File: config.mk
export PLATFORM = ihp-sg13g2
export DESIGN_NAME = wash_phase_timer_flat
export DESIGN_NICKNAME = d
export VERILOG_FILES = /design/src/rtl/wash_phase_timer_pkg.sv /design/src/rtl/wash_phase_timer_if.sv /design/src/rtl/wash_phase_timer_level_debounce.sv /design/src/rtl/wash_phase_timer.sv /design/src/flat_wrapper.sv
export SDC_FILE = /design/constraint.sdc
export NUM_CORES = 1
export LEC_CHECK = 0
export BUFFER_PORTS_ARGS = -buffer_cell sg13g2_buf_2
export CAP_MARGIN = 20
export CORE_UTILIZATION = 50
export DETAILED_ROUTE_END_ITERATION = 8
export HOLD_SLACK_MARGIN = 0.12
export PLACE_DENSITY = 0.7
export SYNTH_ARGS = -nofsm -noshare
export SYNTH_HDL_FRONTEND = slang
export SYNTH_SLANG_ARGS = --single-unit
File: constraint.sdc
create_clock -name clk -period 1.49 [get_ports clk]
set_input_delay 0.2235 -clock clk [delete_from_list [all_inputs] [get_ports clk]]
set_output_delay 0.2235 -clock clk [all_outputs]
set_load 0.005 [all_outputs]
File: src/rtl/wash_phase_timer_pkg.sv
// Shared definitions for the washing-machine timer front end and control FSM.
// Phase encoding, default tick constants and FSM state names live here so that
// both blocks use the same encodings.
package wash_pkg;

    // Operating phase decoded from the FSM's actuator commands.
    typedef enum logic [2:0] {
        P_IDLE  = 3'd0,
        P_FILL  = 3'd1,
        P_WASH  = 3'd2,
        P_DRAIN = 3'd3,
        P_SPIN  = 3'd4
    } phase_t;

    // State encoding of the downstream washing-machine control FSM.
    typedef enum logic [2:0] {
        checkdoor    = 3'd0,
        fillwater    = 3'd1,
        adddetergent = 3'd2,
        cycle        = 3'd3,
        drainwater   = 3'd4,
        spinning     = 3'd5
    } wash_state_t;

    // Default sizing and timing constants, in clock cycles.
    localparam int DEF_CNT_W           = 16;
    localparam int DEF_CYCLE_TICKS     = 1000;
    localparam int DEF_SPIN_TICKS      = 500;
    localparam int DEF_DEB_CYCLES      = 4;
    localparam int DEF_FILL_MAX_TICKS  = 4000;
    localparam int DEF_DRAIN_MAX_TICKS = 3000;

endpackage

File: src/rtl/wash_phase_timer_if.sv
// Signal bundle between the washing-machine control FSM (master) and the
// phase timer / sensor front end (slave).
interface wash_phase_timer_if #(
    parameter int CNT_W = 16
) ();

    // Actuator commands and raw sensors, driven from the FSM side.
    logic             doorlock_check;
    logic             motoron_check;
    logic             fillvalue_check;
    logic             drainvalue_check;
    logic             level_full_raw;
    logic             level_empty_raw;

    // Handshakes, timeouts and faults returned by the timer.
    logic             filledmachine;
    logic             waterdrained;
    logic             machinecycle_timeout;
    logic             spin_timeout_check;
    logic             fill_fault;
    logic             drain_fault;
    logic             valve_conflict;
    logic [CNT_W-1:0] elapsed;

    modport master (
        output doorlock_check, motoron_check, fillvalue_check, drainvalue_check,
        output level_full_raw, level_empty_raw,
        input  filledmachine, waterdrained, machinecycle_timeout, spin_timeout_check,
        input  fill_fault, drain_fault, valve_conflict, elapsed
    );

    modport slave (
        input  doorlock_check, motoron_check, fillvalue_check, drainvalue_check,
        input  level_full_raw, level_empty_raw,
        output filledmachine, waterdrained, machinecycle_timeout, spin_timeout_check,
        output fill_fault, drain_fault, valve_conflict, elapsed
    );

endinterface

File: src/rtl/wash_phase_timer_level_debounce.sv
// Level-sensor debouncer: the output follows the raw input only after the raw
// input has disagreed with it for DEB_CYCLES consecutive clock edges.
module level_debounce #(
    parameter int DEB_CYCLES = 4
) (
    input  logic clk,
    input  logic reset,
    input  logic raw_in,
    output logic level_out
);

    localparam int            CW   = (DEB_CYCLES > 1) ? $clog2(DEB_CYCLES) : 1;
    localparam logic [CW-1:0] LAST = CW'(DEB_CYCLES - 1);

    logic [CW-1:0] shadow_cnt;

    // Count disagreeing samples; any agreeing sample restarts the count.
    always_ff @(posedge clk) begin
        if (reset) begin
            shadow_cnt <= '0;
            level_out  <= 1'b0;
        end else if (raw_in == level_out) begin
            shadow_cnt <= '0;
        end else if (shadow_cnt == LAST) begin
            level_out  <= raw_in;
            shadow_cnt <= '0;
        end else begin
            shadow_cnt <= shadow_cnt + 1'b1;
        end
    end

endmodule

File: src/rtl/wash_phase_timer.sv
// Phase timer and sensor front end for the washing-machine control FSM.
// Decodes the current phase from actuator commands, times each phase with a
// saturating counter, debounces the level sensors and raises sticky faults.
module wash_phase_timer
    import wash_pkg::*;
#(
    parameter int CNT_W           = DEF_CNT_W,
    parameter int CYCLE_TICKS     = DEF_CYCLE_TICKS,
    parameter int SPIN_TICKS      = DEF_SPIN_TICKS,
    parameter int DEB_CYCLES      = DEF_DEB_CYCLES,
    parameter int FILL_MAX_TICKS  = DEF_FILL_MAX_TICKS,
    parameter int DRAIN_MAX_TICKS = DEF_DRAIN_MAX_TICKS
) (
    input  logic            clk,
    input  logic            reset,
    wash_phase_timer_if.slave bus
);

    // Every limit must be representable in the counter or its event is lost.
    if (longint'(CYCLE_TICKS)     >= (longint'(1) << CNT_W) ||
        longint'(SPIN_TICKS)      >= (longint'(1) << CNT_W) ||
        longint'(FILL_MAX_TICKS)  >= (longint'(1) << CNT_W) ||
        longint'(DRAIN_MAX_TICKS) >= (longint'(1) << CNT_W)) begin : g_bad_sizing
        $error("wash_phase_timer: tick limit does not fit in CNT_W bits");
    end

    localparam logic [CNT_W-1:0] CYCLE_LIM = CNT_W'(CYCLE_TICKS);
    localparam logic [CNT_W-1:0] SPIN_LIM  = CNT_W'(SPIN_TICKS);
    localparam logic [CNT_W-1:0] FILL_LIM  = CNT_W'(FILL_MAX_TICKS);
    localparam logic [CNT_W-1:0] DRAIN_LIM = CNT_W'(DRAIN_MAX_TICKS);

    phase_t           phase_d, phase_q;
    logic [CNT_W-1:0] cnt_q, cnt_next;
    logic             conflict_now;
    logic             filled, drained;
    logic             cycle_to_q, spin_to_q;
    logic             fill_fault_q, drain_fault_q, conflict_q;

    level_debounce #(.DEB_CYCLES(DEB_CYCLES)) u_full_deb (
        .clk       (clk),
        .reset     (reset),
        .raw_in    (bus.level_full_raw),
        .level_out (filled)
    );

    level_debounce #(.DEB_CYCLES(DEB_CYCLES)) u_empty_deb (
        .clk       (clk),
        .reset     (reset),
        .raw_in    (bus.level_empty_raw),
        .level_out (drained)
    );

    // Priority phase decode and next counter value.
    always_comb begin
        // NOTE: every output of a combinational block gets a default first so no latch is inferred.
        phase_d      = P_IDLE;
        cnt_next     = '0;
        conflict_now = bus.fillvalue_check & bus.drainvalue_check;

        if (!bus.doorlock_check)       phase_d = P_IDLE;
        else if (conflict_now)         phase_d = P_IDLE;
        else if (bus.fillvalue_check)  phase_d = P_FILL;
        else if (bus.motoron_check)    phase_d = P_WASH;
        else if (bus.drainvalue_check) phase_d = drained ? P_SPIN : P_DRAIN;

        if (phase_d == P_IDLE)       cnt_next = '0;
        else if (phase_d != phase_q) cnt_next = CNT_W'(1);
        else if (cnt_q == '1)        cnt_next = cnt_q;
        else                         cnt_next = cnt_q + 1'b1;
    end

    // Phase/counter registers, timeouts and sticky faults.
    always_ff @(posedge clk) begin
        // NOTE: sequential state uses non-blocking assignments so all registers update together.
        if (reset) begin
            phase_q       <= P_IDLE;
            cnt_q         <= '0;
            cycle_to_q    <= 1'b0;
            spin_to_q     <= 1'b0;
            fill_fault_q  <= 1'b0;
            drain_fault_q <= 1'b0;
            conflict_q    <= 1'b0;
        end else begin
            phase_q       <= phase_d;
            cnt_q         <= cnt_next;
            cycle_to_q    <= (phase_d == P_WASH) && (phase_q == P_WASH) && (cnt_q >= CYCLE_LIM);
            spin_to_q     <= (phase_d == P_SPIN) && (phase_q == P_SPIN) && (cnt_q >= SPIN_LIM);
            fill_fault_q  <= fill_fault_q  | ((phase_d == P_FILL) && (cnt_next >= FILL_LIM) && !filled);
            drain_fault_q <= drain_fault_q | ((phase_d == P_DRAIN) && (cnt_next >= DRAIN_LIM));
            conflict_q    <= conflict_q | conflict_now;
        end
    end

    assign bus.filledmachine        = filled;
    assign bus.waterdrained         = drained;
    assign bus.machinecycle_timeout = cycle_to_q;
    assign bus.spin_timeout_check   = spin_to_q;
    assign bus.fill_fault           = fill_fault_q;
    assign bus.drain_fault          = drain_fault_q;
    assign bus.valve_conflict       = conflict_q;
    assign bus.elapsed              = cnt_q;

endmodule

File: src/flat_wrapper.sv
// flat-port wrapper written by rule: the top's interface ports become plain ports
module wash_phase_timer_flat import wash_pkg::*;
#(
    parameter int CNT_W           = DEF_CNT_W,
    parameter int CYCLE_TICKS     = DEF_CYCLE_TICKS,
    parameter int SPIN_TICKS      = DEF_SPIN_TICKS,
    parameter int DEB_CYCLES      = DEF_DEB_CYCLES,
    parameter int FILL_MAX_TICKS  = DEF_FILL_MAX_TICKS,
    parameter int DRAIN_MAX_TICKS = DEF_DRAIN_MAX_TICKS
)
  (clk, reset, bus_doorlock_check, bus_motoron_check, bus_fillvalue_check, bus_drainvalue_check, bus_level_full_raw, bus_level_empty_raw, bus_filledmachine, bus_waterdrained, bus_machinecycle_timeout, bus_spin_timeout_check, bus_fill_fault, bus_drain_fault, bus_valve_conflict, bus_elapsed);
  wash_phase_timer_if #(.CNT_W(CNT_W)) bus_i ();
  input  logic clk;
  input  logic reset;
  input wire logic [$bits(bus_i.doorlock_check)-1:0] bus_doorlock_check;
  input wire logic [$bits(bus_i.motoron_check)-1:0] bus_motoron_check;
  input wire logic [$bits(bus_i.fillvalue_check)-1:0] bus_fillvalue_check;
  input wire logic [$bits(bus_i.drainvalue_check)-1:0] bus_drainvalue_check;
  input wire logic [$bits(bus_i.level_full_raw)-1:0] bus_level_full_raw;
  input wire logic [$bits(bus_i.level_empty_raw)-1:0] bus_level_empty_raw;
  output wire logic [$bits(bus_i.filledmachine)-1:0] bus_filledmachine;
  output wire logic [$bits(bus_i.waterdrained)-1:0] bus_waterdrained;
  output wire logic [$bits(bus_i.machinecycle_timeout)-1:0] bus_machinecycle_timeout;
  output wire logic [$bits(bus_i.spin_timeout_check)-1:0] bus_spin_timeout_check;
  output wire logic [$bits(bus_i.fill_fault)-1:0] bus_fill_fault;
  output wire logic [$bits(bus_i.drain_fault)-1:0] bus_drain_fault;
  output wire logic [$bits(bus_i.valve_conflict)-1:0] bus_valve_conflict;
  output wire logic [$bits(bus_i.elapsed)-1:0] bus_elapsed;
  assign bus_i.doorlock_check = bus_doorlock_check;
  assign bus_i.motoron_check = bus_motoron_check;
  assign bus_i.fillvalue_check = bus_fillvalue_check;
  assign bus_i.drainvalue_check = bus_drainvalue_check;
  assign bus_i.level_full_raw = bus_level_full_raw;
  assign bus_i.level_empty_raw = bus_level_empty_raw;
  assign bus_filledmachine = bus_i.filledmachine;
  assign bus_waterdrained = bus_i.waterdrained;
  assign bus_machinecycle_timeout = bus_i.machinecycle_timeout;
  assign bus_spin_timeout_check = bus_i.spin_timeout_check;
  assign bus_fill_fault = bus_i.fill_fault;
  assign bus_drain_fault = bus_i.drain_fault;
  assign bus_valve_conflict = bus_i.valve_conflict;
  assign bus_elapsed = bus_i.elapsed;
  wash_phase_timer #(.CNT_W(CNT_W), .CYCLE_TICKS(CYCLE_TICKS), .SPIN_TICKS(SPIN_TICKS), .DEB_CYCLES(DEB_CYCLES), .FILL_MAX_TICKS(FILL_MAX_TICKS), .DRAIN_MAX_TICKS(DRAIN_MAX_TICKS)) u_core (.clk(clk), .reset(reset), .bus(bus_i));
endmodule
==> summary.txt, run 1 <==
Drt
  • Routed via count: 1487
  • Routed length per instance: 19.8 um
  • Pre-Repair DR Iteration Count: 4
  • DRT antenna net count: 0
  • Initial DRC count: 78
  • DR vias/cell: 5.45
  • Residual DRC: 0
  • WL final: 5390 um

Setup path
  • Worst Path Arrival: 1440 ps
  • Delay-heaviest family, CP: simple AND/OR/NAND/NOR gates
  • CP max stage delay: 230 ps
  • Critical-path cell list: and4_2, and4_1, mux2_1, nor4_1, nand3_1, a21oi_1
  • CP max stage cell: dfrbpq_1
  • Crit path launch type: flip-flop
  • Setup CP Type: flip-flop to flip-flop
  • CP Capture Type: flip-flop
  • Required time of the critical path: 1590 ps
  • Crit path buffers/inverters: 0
  • Critical path fanouts, max: 5

Clocking
  • CTS clock-pin slew for the worst setup and hold paths: 40 ps
  • CTS max path bufs: 2
  • H-tree Lvls: 3
  • Clk sinks: 30
  • Root Buffer: buf_4
  • Post-CTS Resized: 0
  • CTS tree: built
  • TritonCTS Buffers: 9
  • Worst-skew pair later-pin latency: 220 ps
  • Post-CTS Setup Inserts: 0
  • Cts hold-fix bufs: 0

Global routing
  • First-pass GRT wire length: 8910 um
  • Vias in the first global route: 1537
  • Number of antenna violations at the first check in global routing: 0
  • Largest net degree at the start of global routing: 9
  • Total GRT Usage: 0.0624
  • Gr ovfl total: 0

Logic synthesis
  • Area fraction in compound gates after synthesis: 0.109
  • Sequential fraction of the synthesis area: 0.478
  • Largest family of logic cells by synthesized area: simple AND/OR/NAND/NOR gates
  • Simple-Gate Fraction of Synth Area: 0.298
  • Synth Instances: 191
  • Cell variety after synth: 34
  • Xor and xnor area share after synthesis: 0.0566
  • Syn Std Cell Area: 3080 um^2
  • Mux cell area share after synthesis: 0.0177
  • Syn avg cell area: 16.1 um^2
  • Yosys warnings: 1
  • #FFs+latches synth: 30
  • Post-synth top flop: dfrbpq_1

Placed design
  • Dpl ws: 106 ps
  • I/O Buffers: 30
  • Detailed placer's ending HPWL: 4160 um
  • Post-placement cell area: 3620 um^2
  • GPL Wtd Cong: 0.472

STA
  • Hold_ws: 168 ps
  • Max-fanout violation count: 0
  • Final WS setup: 144 ps
  • # setup viols final: 0
  • Final min period: 1350 ps
  • Setup_tns: 0 ps
  • Tcrit/Tclk final: 0.904
  • Worst-Margin Slew: 220 ps
  • Final hold violation count: 0
  • Pins Over Slew Limit: 0
  • Max Clock Skew: 5.67 ps
  • Max transition margin: 0.912
  • RSZ-0062 raised after global routing: no
  • Fmax: 743 MHz

Cells and area
  • Fin area: 3760 um^2
  • Reg area: 1470 um^2
  • # nets final: 281
  • Multi-input logic area: 1480 um^2
  • # fillers: 337
  • Area grow syn2layout: 22.4%
  • Antenna cells: 0
  • Share of layout cells above drive strength 1: 0.172

Die
  • Die Y: 113 um
  • Initial Util: 0.523
  • Core area: 5880 um^2
  • Die Width: 113 um
  • Total die area: 12900 um^2
  • Tap Cells: 0
  • Number of cell rows: 20
  • IO Pins: 31

Run status
  • Status: finished clean

Power
  • Pleak: 143 nW
  • Maximum vdd ir drop: 2.54 mV
  • Pwr/cell area: 424 nW/um^2
  • Tot Pwr: 0.00160 W

Flow run
  • Max-cap viol count: 0

Min path
  • Hold Crit Class: input port to flip-flop
[layer usage]
metal,share of wire,GRT usage,up-vias,wire [um]
Metal5,0.00037,0,-,2
Metal4,0.0072,0,2,39
Metal2,0.56,0.159,647,3020
Metal1,-,-,830,-
Metal3,0.43,0.0977,8,2330
[sequential cells by signal, summed over array words and instances, names as in the netlist]
| signal | flops |
|---|---|
| u_core.u_full_deb.level_out | 1 |
| u_core.bus.valve_conflict | 1 |
| u_core.bus.drain_fault | 1 |
| u_core.bus.elapsed | 16 |
| u_core.phase_q | 3 |
| u_core.bus.machinecycle_timeout | 1 |
| u_core.u_full_deb.shadow_cnt | 2 |
| u_core.u_empty_deb.shadow_cnt | 2 |
| u_core.u_empty_deb.level_out | 1 |
| u_core.bus.spin_timeout_check | 1 |
| u_core.bus.fill_fault | 1 |
[cells in the final DEF (no fill, tap or decap), types with 8 or more instances in the layout]
cell	count
buf_2	33
dfrbpq_1	30
tiehi	30
a21oi_1	23
buf_1	17
nand2_1	14
nor3_1	14
o21ai_1	11
nand3_1	10
nand2b_1	9
xnor2_1	9
buf_4	9
inv_1	8
[report_power, final]
| group | switching (W) | total, W | internal [W] |
|---|---|---|---|
| Sequential | 0.00000598 | 0.00111 | 0.00110 |
| Clock | 0.000192 | 0.000416 | 0.000224 |
| Combinational | 0.0000435 | 0.0000738 | 0.0000302 |
| Total | 0.000241 | 0.00160 | 0.00136 |
[final timing paths]
kind	from	to	slack, ps	depth (start not counted)
min reg2reg	u_core.bus.valve_conflict	u_core.bus.valve_conflict	290	2
min	reset	u_core.bus.elapsed[0]	170	2
max reg2reg	u_core.bus.elapsed[1]	u_core.bus.drain_fault	140	6
max	u_core.bus.elapsed[1]	u_core.bus.drain_fault	140	6
[per-stage QoR]
stage / util / instances
floorplan: - / 220
global placement: 0.616 / 262
detailed placement: 0.616 / 262
CTS: 0.640 / 273
global route: 0.640 / 273
finish: 0.640 / 273
[kinds of logic after synthesis]
group,after synthesis
and+or+nand+nor,95
AOI/OAI and AO/OA,36
DFF,30
buffers and inverters,14
xor gates and xnor gates,12
muxes,3
other,1
[synthesized netlist by cell type, types with 2 or more instances]
cell / count / area share
nor2b_1: 6 / 0.018
nor2_1: 7 / 0.017
or2_1: 6 / 0.018
nor3_1: 14 / 0.041
buf_1: 4 / 0.0094
and4_1: 5 / 0.024
xor2_1: 3 / 0.014
a21oi_1: 23 / 0.068
inv_1: 6 / 0.011
dfrbpq_1: 30 / 0.48
nand4_1: 2 / 0.0071
buf_2: 2 / 0.0059
o21ai_1: 11 / 0.032
nand2b_1: 9 / 0.027
nand3_1: 10 / 0.029
and2_1: 3 / 0.0088
nand2_1: 14 / 0.033
nand3b_1: 2 / 0.0083
nor4_1: 7 / 0.025
or4_1: 2 / 0.0094
and3_1: 2 / 0.0083
xnor2_1: 9 / 0.042
mux2_1: 3 / 0.018
[cell type report]
class | instances | share of cell area
Tie cell | 30 | 0.0578
Inverter | 6 | 0.00867
Timing Repair Buffer | 50 | 0.112
Sequential cell | 30 | 0.390
Multi-Input combinational cell | 146 | 0.393
Clock buffer | 9 | 0.0347
Clock inverter | 2 | 0.00289
Power figures use the tool's default switching activity.
==> inputs of run 2 (changes only) <==
--- a/config.mk
+++ b/config.mk
@@ -5,12 +5,13 @@
 export SDC_FILE = /design/constraint.sdc
 export NUM_CORES = 1
 export LEC_CHECK = 0
+export ABC_AREA = 1
 export BUFFER_PORTS_ARGS = -buffer_cell sg13g2_buf_2
 export CAP_MARGIN = 20
 export CORE_UTILIZATION = 50
 export DETAILED_ROUTE_END_ITERATION = 8
 export HOLD_SLACK_MARGIN = 0.12
-export PLACE_DENSITY = 0.7
+export PLACE_DENSITY = 0.71
 export SYNTH_ARGS = -nofsm -noshare
 export SYNTH_HDL_FRONTEND = slang
 export SYNTH_SLANG_ARGS = --single-unit
==> summary.txt, run 2 <==
Clocking
  • Root Buffer: buf_4
  • CTS clock-pin slew for the worst setup and hold paths: 40 ps
  • H-tree Lvls: 3
  • CTS tree: built
  • Worst-skew pair later-pin latency: 220 ps
  • Cts hold-fix bufs: 0
  • TritonCTS Buffers: 9
  • Clk sinks: 30
  • CTS max path bufs: 2

Run status
  • Status: finished with violations
  • Failing checks: negative setup slack

Setup path
  • R2R setup slack: -50 ps
  • R2R depth: 13
  • Critical path fanouts, max: 8
  • Crit path launch type: flip-flop
  • Origin of the critical flop-to-flop path: u_core.bus.elapsed[1]
  • CP Capture Type: flip-flop
  • R2R Path End: u_core.bus.drain_fault
  • CP max stage cell: dfrbpq_2
  • Worst Path Arrival: 1640 ps
  • CP max stage delay: 190 ps
  • Setup CP Type: flip-flop to flip-flop
  • Critical-path cell list: nand3_1, nor3_2, nand4_1, nor3_2, nand4_1, buf_4, nand2_1, nand3_1, nor3_2, nand2_1, nand2_1, nand2_2, a21oi_2
  • Required time of the critical path: 1590 ps
  • Crit path buffers/inverters: 1
  • Delay-heaviest family, CP: simple AND/OR/NAND/NOR gates

Power
  • Pleak: 115 nW
  • Net Sw Power: 0.000261 W
  • Gate power share: 0.046
  • Pint: 0.00140 W
  • Tot Pwr: 0.00166 W
  • Clk pwr share: 0.286
  • Power share of the sequential group: 0.669
  • Maximum vdd ir drop: 4.21 mV
  • Pwr/cell area: 429 nW/um^2
  • Switching Fraction: 0.157

Cells and area
  • Multi-input logic area: 1220 um^2
  • Most frequent cells in the layout: buf_1, inv_1, buf_2
  • Fin area: 3860 um^2
  • # fillers: 280
  • Area grow syn2layout: 32.0%
  • # nets final: 310
  • Reg area: 1480 um^2
  • Commonest non-fill, non-tap cell in the layout: buf_1
  • Max reg flops: 16
  • Share of layout cells above drive strength 1: 0.182
  • Fin util: 0.709
  • Antenna cells: 0

Logic synthesis
  • Commonest cells post-synth: dfrbpq_1, inv_1, nor2_1, nand2_1, a21oi_1
  • Cell taking the most area after synthesis: dfrbpq_1
  • Synth Instances: 195
  • Cell variety after synth: 28
  • Most common cell in the synthesized netlist: dfrbpq_1
  • Sequential fraction of the synthesis area: 0.502
  • Post-synth top flop: dfrbpq_1
  • Syn avg cell area: 15.0 um^2
  • #FFs+latches synth: 30
  • Post-synth top area share: 0.502
  • Ranking of synthesized cells by area: dfrbpq_1, nor2_1, nand2_1
  • Syn Std Cell Area: 2930 um^2
  • Yosys warnings: 1

Drt
  • DR vias/cell: 4.79
  • Routed length per instance: 17.8 um
  • Initial DRC count: 101
  • DRT antenna net count: 0
  • Pre-Repair DR Iteration Count: 4
  • Routed via count: 1471
  • Residual DRC: 0
  • WL final: 5460 um

Global routing
  • Number of antenna violations at the first check in global routing: 0
  • Vias in the first global route: 1527
  • Total GRT Usage: 0.0663
  • First-pass GRT wire length: 9060 um
  • Largest net degree at the start of global routing: 9
  • Gr ovfl total: 0

Min path
  • WHS Endpoint: u_core.bus.elapsed[7]
  • Hold Crit Class: input port to flip-flop
  • Hold Crit Depth: 2
  • Min-delay src: reset

STA
  • Fmax: 650 MHz
  • Max Clock Skew: 7.86 ps
  • Tcrit/Tclk final: 1.03
  • Final WS setup: -48.5 ps
  • Max-fanout violation count: 0
  • # setup viols final: 2
  • Pins Over Slew Limit: 0
  • Worst-Margin Slew: 171 ps
  • RSZ-0062 raised after global routing: yes
  • Final min period: 1540 ps
  • Final hold violation count: 0
  • Max transition margin: 0.932

Placed design
  • I/O Buffers: 30
  • Post-placement cell area: 3670 um^2
  • Detailed placer's ending HPWL: 4340 um
  • GPL Wtd Cong: 0.468
  • Dpl ws: -84.5 ps

Die
  • Die Y: 112 um
  • IO Pins: 31
  • Total die area: 12400 um^2
  • Initial Util: 0.537
  • Die Width: 112 um
  • Tap Cells: 0
  • Core area: 5450 um^2
  • Number of cell rows: 19

Flow run
  • Max-cap viol count: 0
[run 2: power groups by stage]
stage	registers (W)	logic [W]	clock network, W
final	0.00111	0.0000754	0.000473
after global routing	0.00111	0.0000853	0.000530
after CTS	0.00111	0.0000734	0.000493
after detailed placement	0.00112	0.0000731	0
after global placement	0.00112	0.0000714	0
after floorplan	0.00112	0.0000428	0
[run 2: metal layers]
metal / wire length [um] / share of wire / GRT usage / up-vias
Metal1: - / - / - / 835
Metal2: 3130 / 0.57 / 0.182 / 621
Metal5: 0 / 0 / 0 / -
Metal3: 2230 / 0.41 / 0.0943 / 15
Metal4: 97 / 0.018 / 0 / 0
[run 2: logic make-up (layout without fill, tap and decap cells)]
family | Yosys count | count (layout) | synth area share
AND/OR/NAND/NOR | 90 | 90 | 0.265
buffers and inverters | 36 | 119 | 0.0837
flip-flops | 30 | 30 | 0.502
AO/OA/AOI/OAI | 24 | 24 | 0.0769
XOR/XNOR | 14 | 14 | 0.0694
other | 1 | 30 | 0.00248
[run 2: how the worst max path moves through the flow]
stage	slack, ps	from	cells past startpoint	endpoint
floorplan	-120	u_core.bus.elapsed[0]	14	u_core.bus.drain_fault
detailed placement	-80	bus_drainvalue_check	14	u_core.bus.drain_fault
CTS	-30	u_core.bus.elapsed[1]	13	u_core.bus.drain_fault
global placement	-50	bus_drainvalue_check	13	u_core.bus.fill_fault
global route	-220	u_core.bus.elapsed[1]	13	u_core.bus.drain_fault
finish	-50	u_core.bus.elapsed[1]	13	u_core.bus.drain_fault
[run 2: what timing repair did]
action                     CTS  global route
resized for setup            1             2
setup buffers                0             1
setup endpoints to repair    2            15
pin swaps                    4             2
[run 2: layout make-up]
type                    count  area share
inverters                  31      0.0456
tie cells                  30      0.0564
clock inverters             2     0.00282
multi-input cells         128       0.315
flip-flops and latches     30       0.382
clock buffers              14      0.0432
repair buffers             72       0.155
[run 2: stage by stage]
stage / TNS [ps] / hold slack [ps] / instances
global placement: -135 / 259 / 290
floorplan: -211 / 245 / 224
global route: -897 / 125 / 307
CTS: -45.4 / 126 / 306
detailed placement: -341 / 263 / 290
finish: -94.9 / 142 / 307
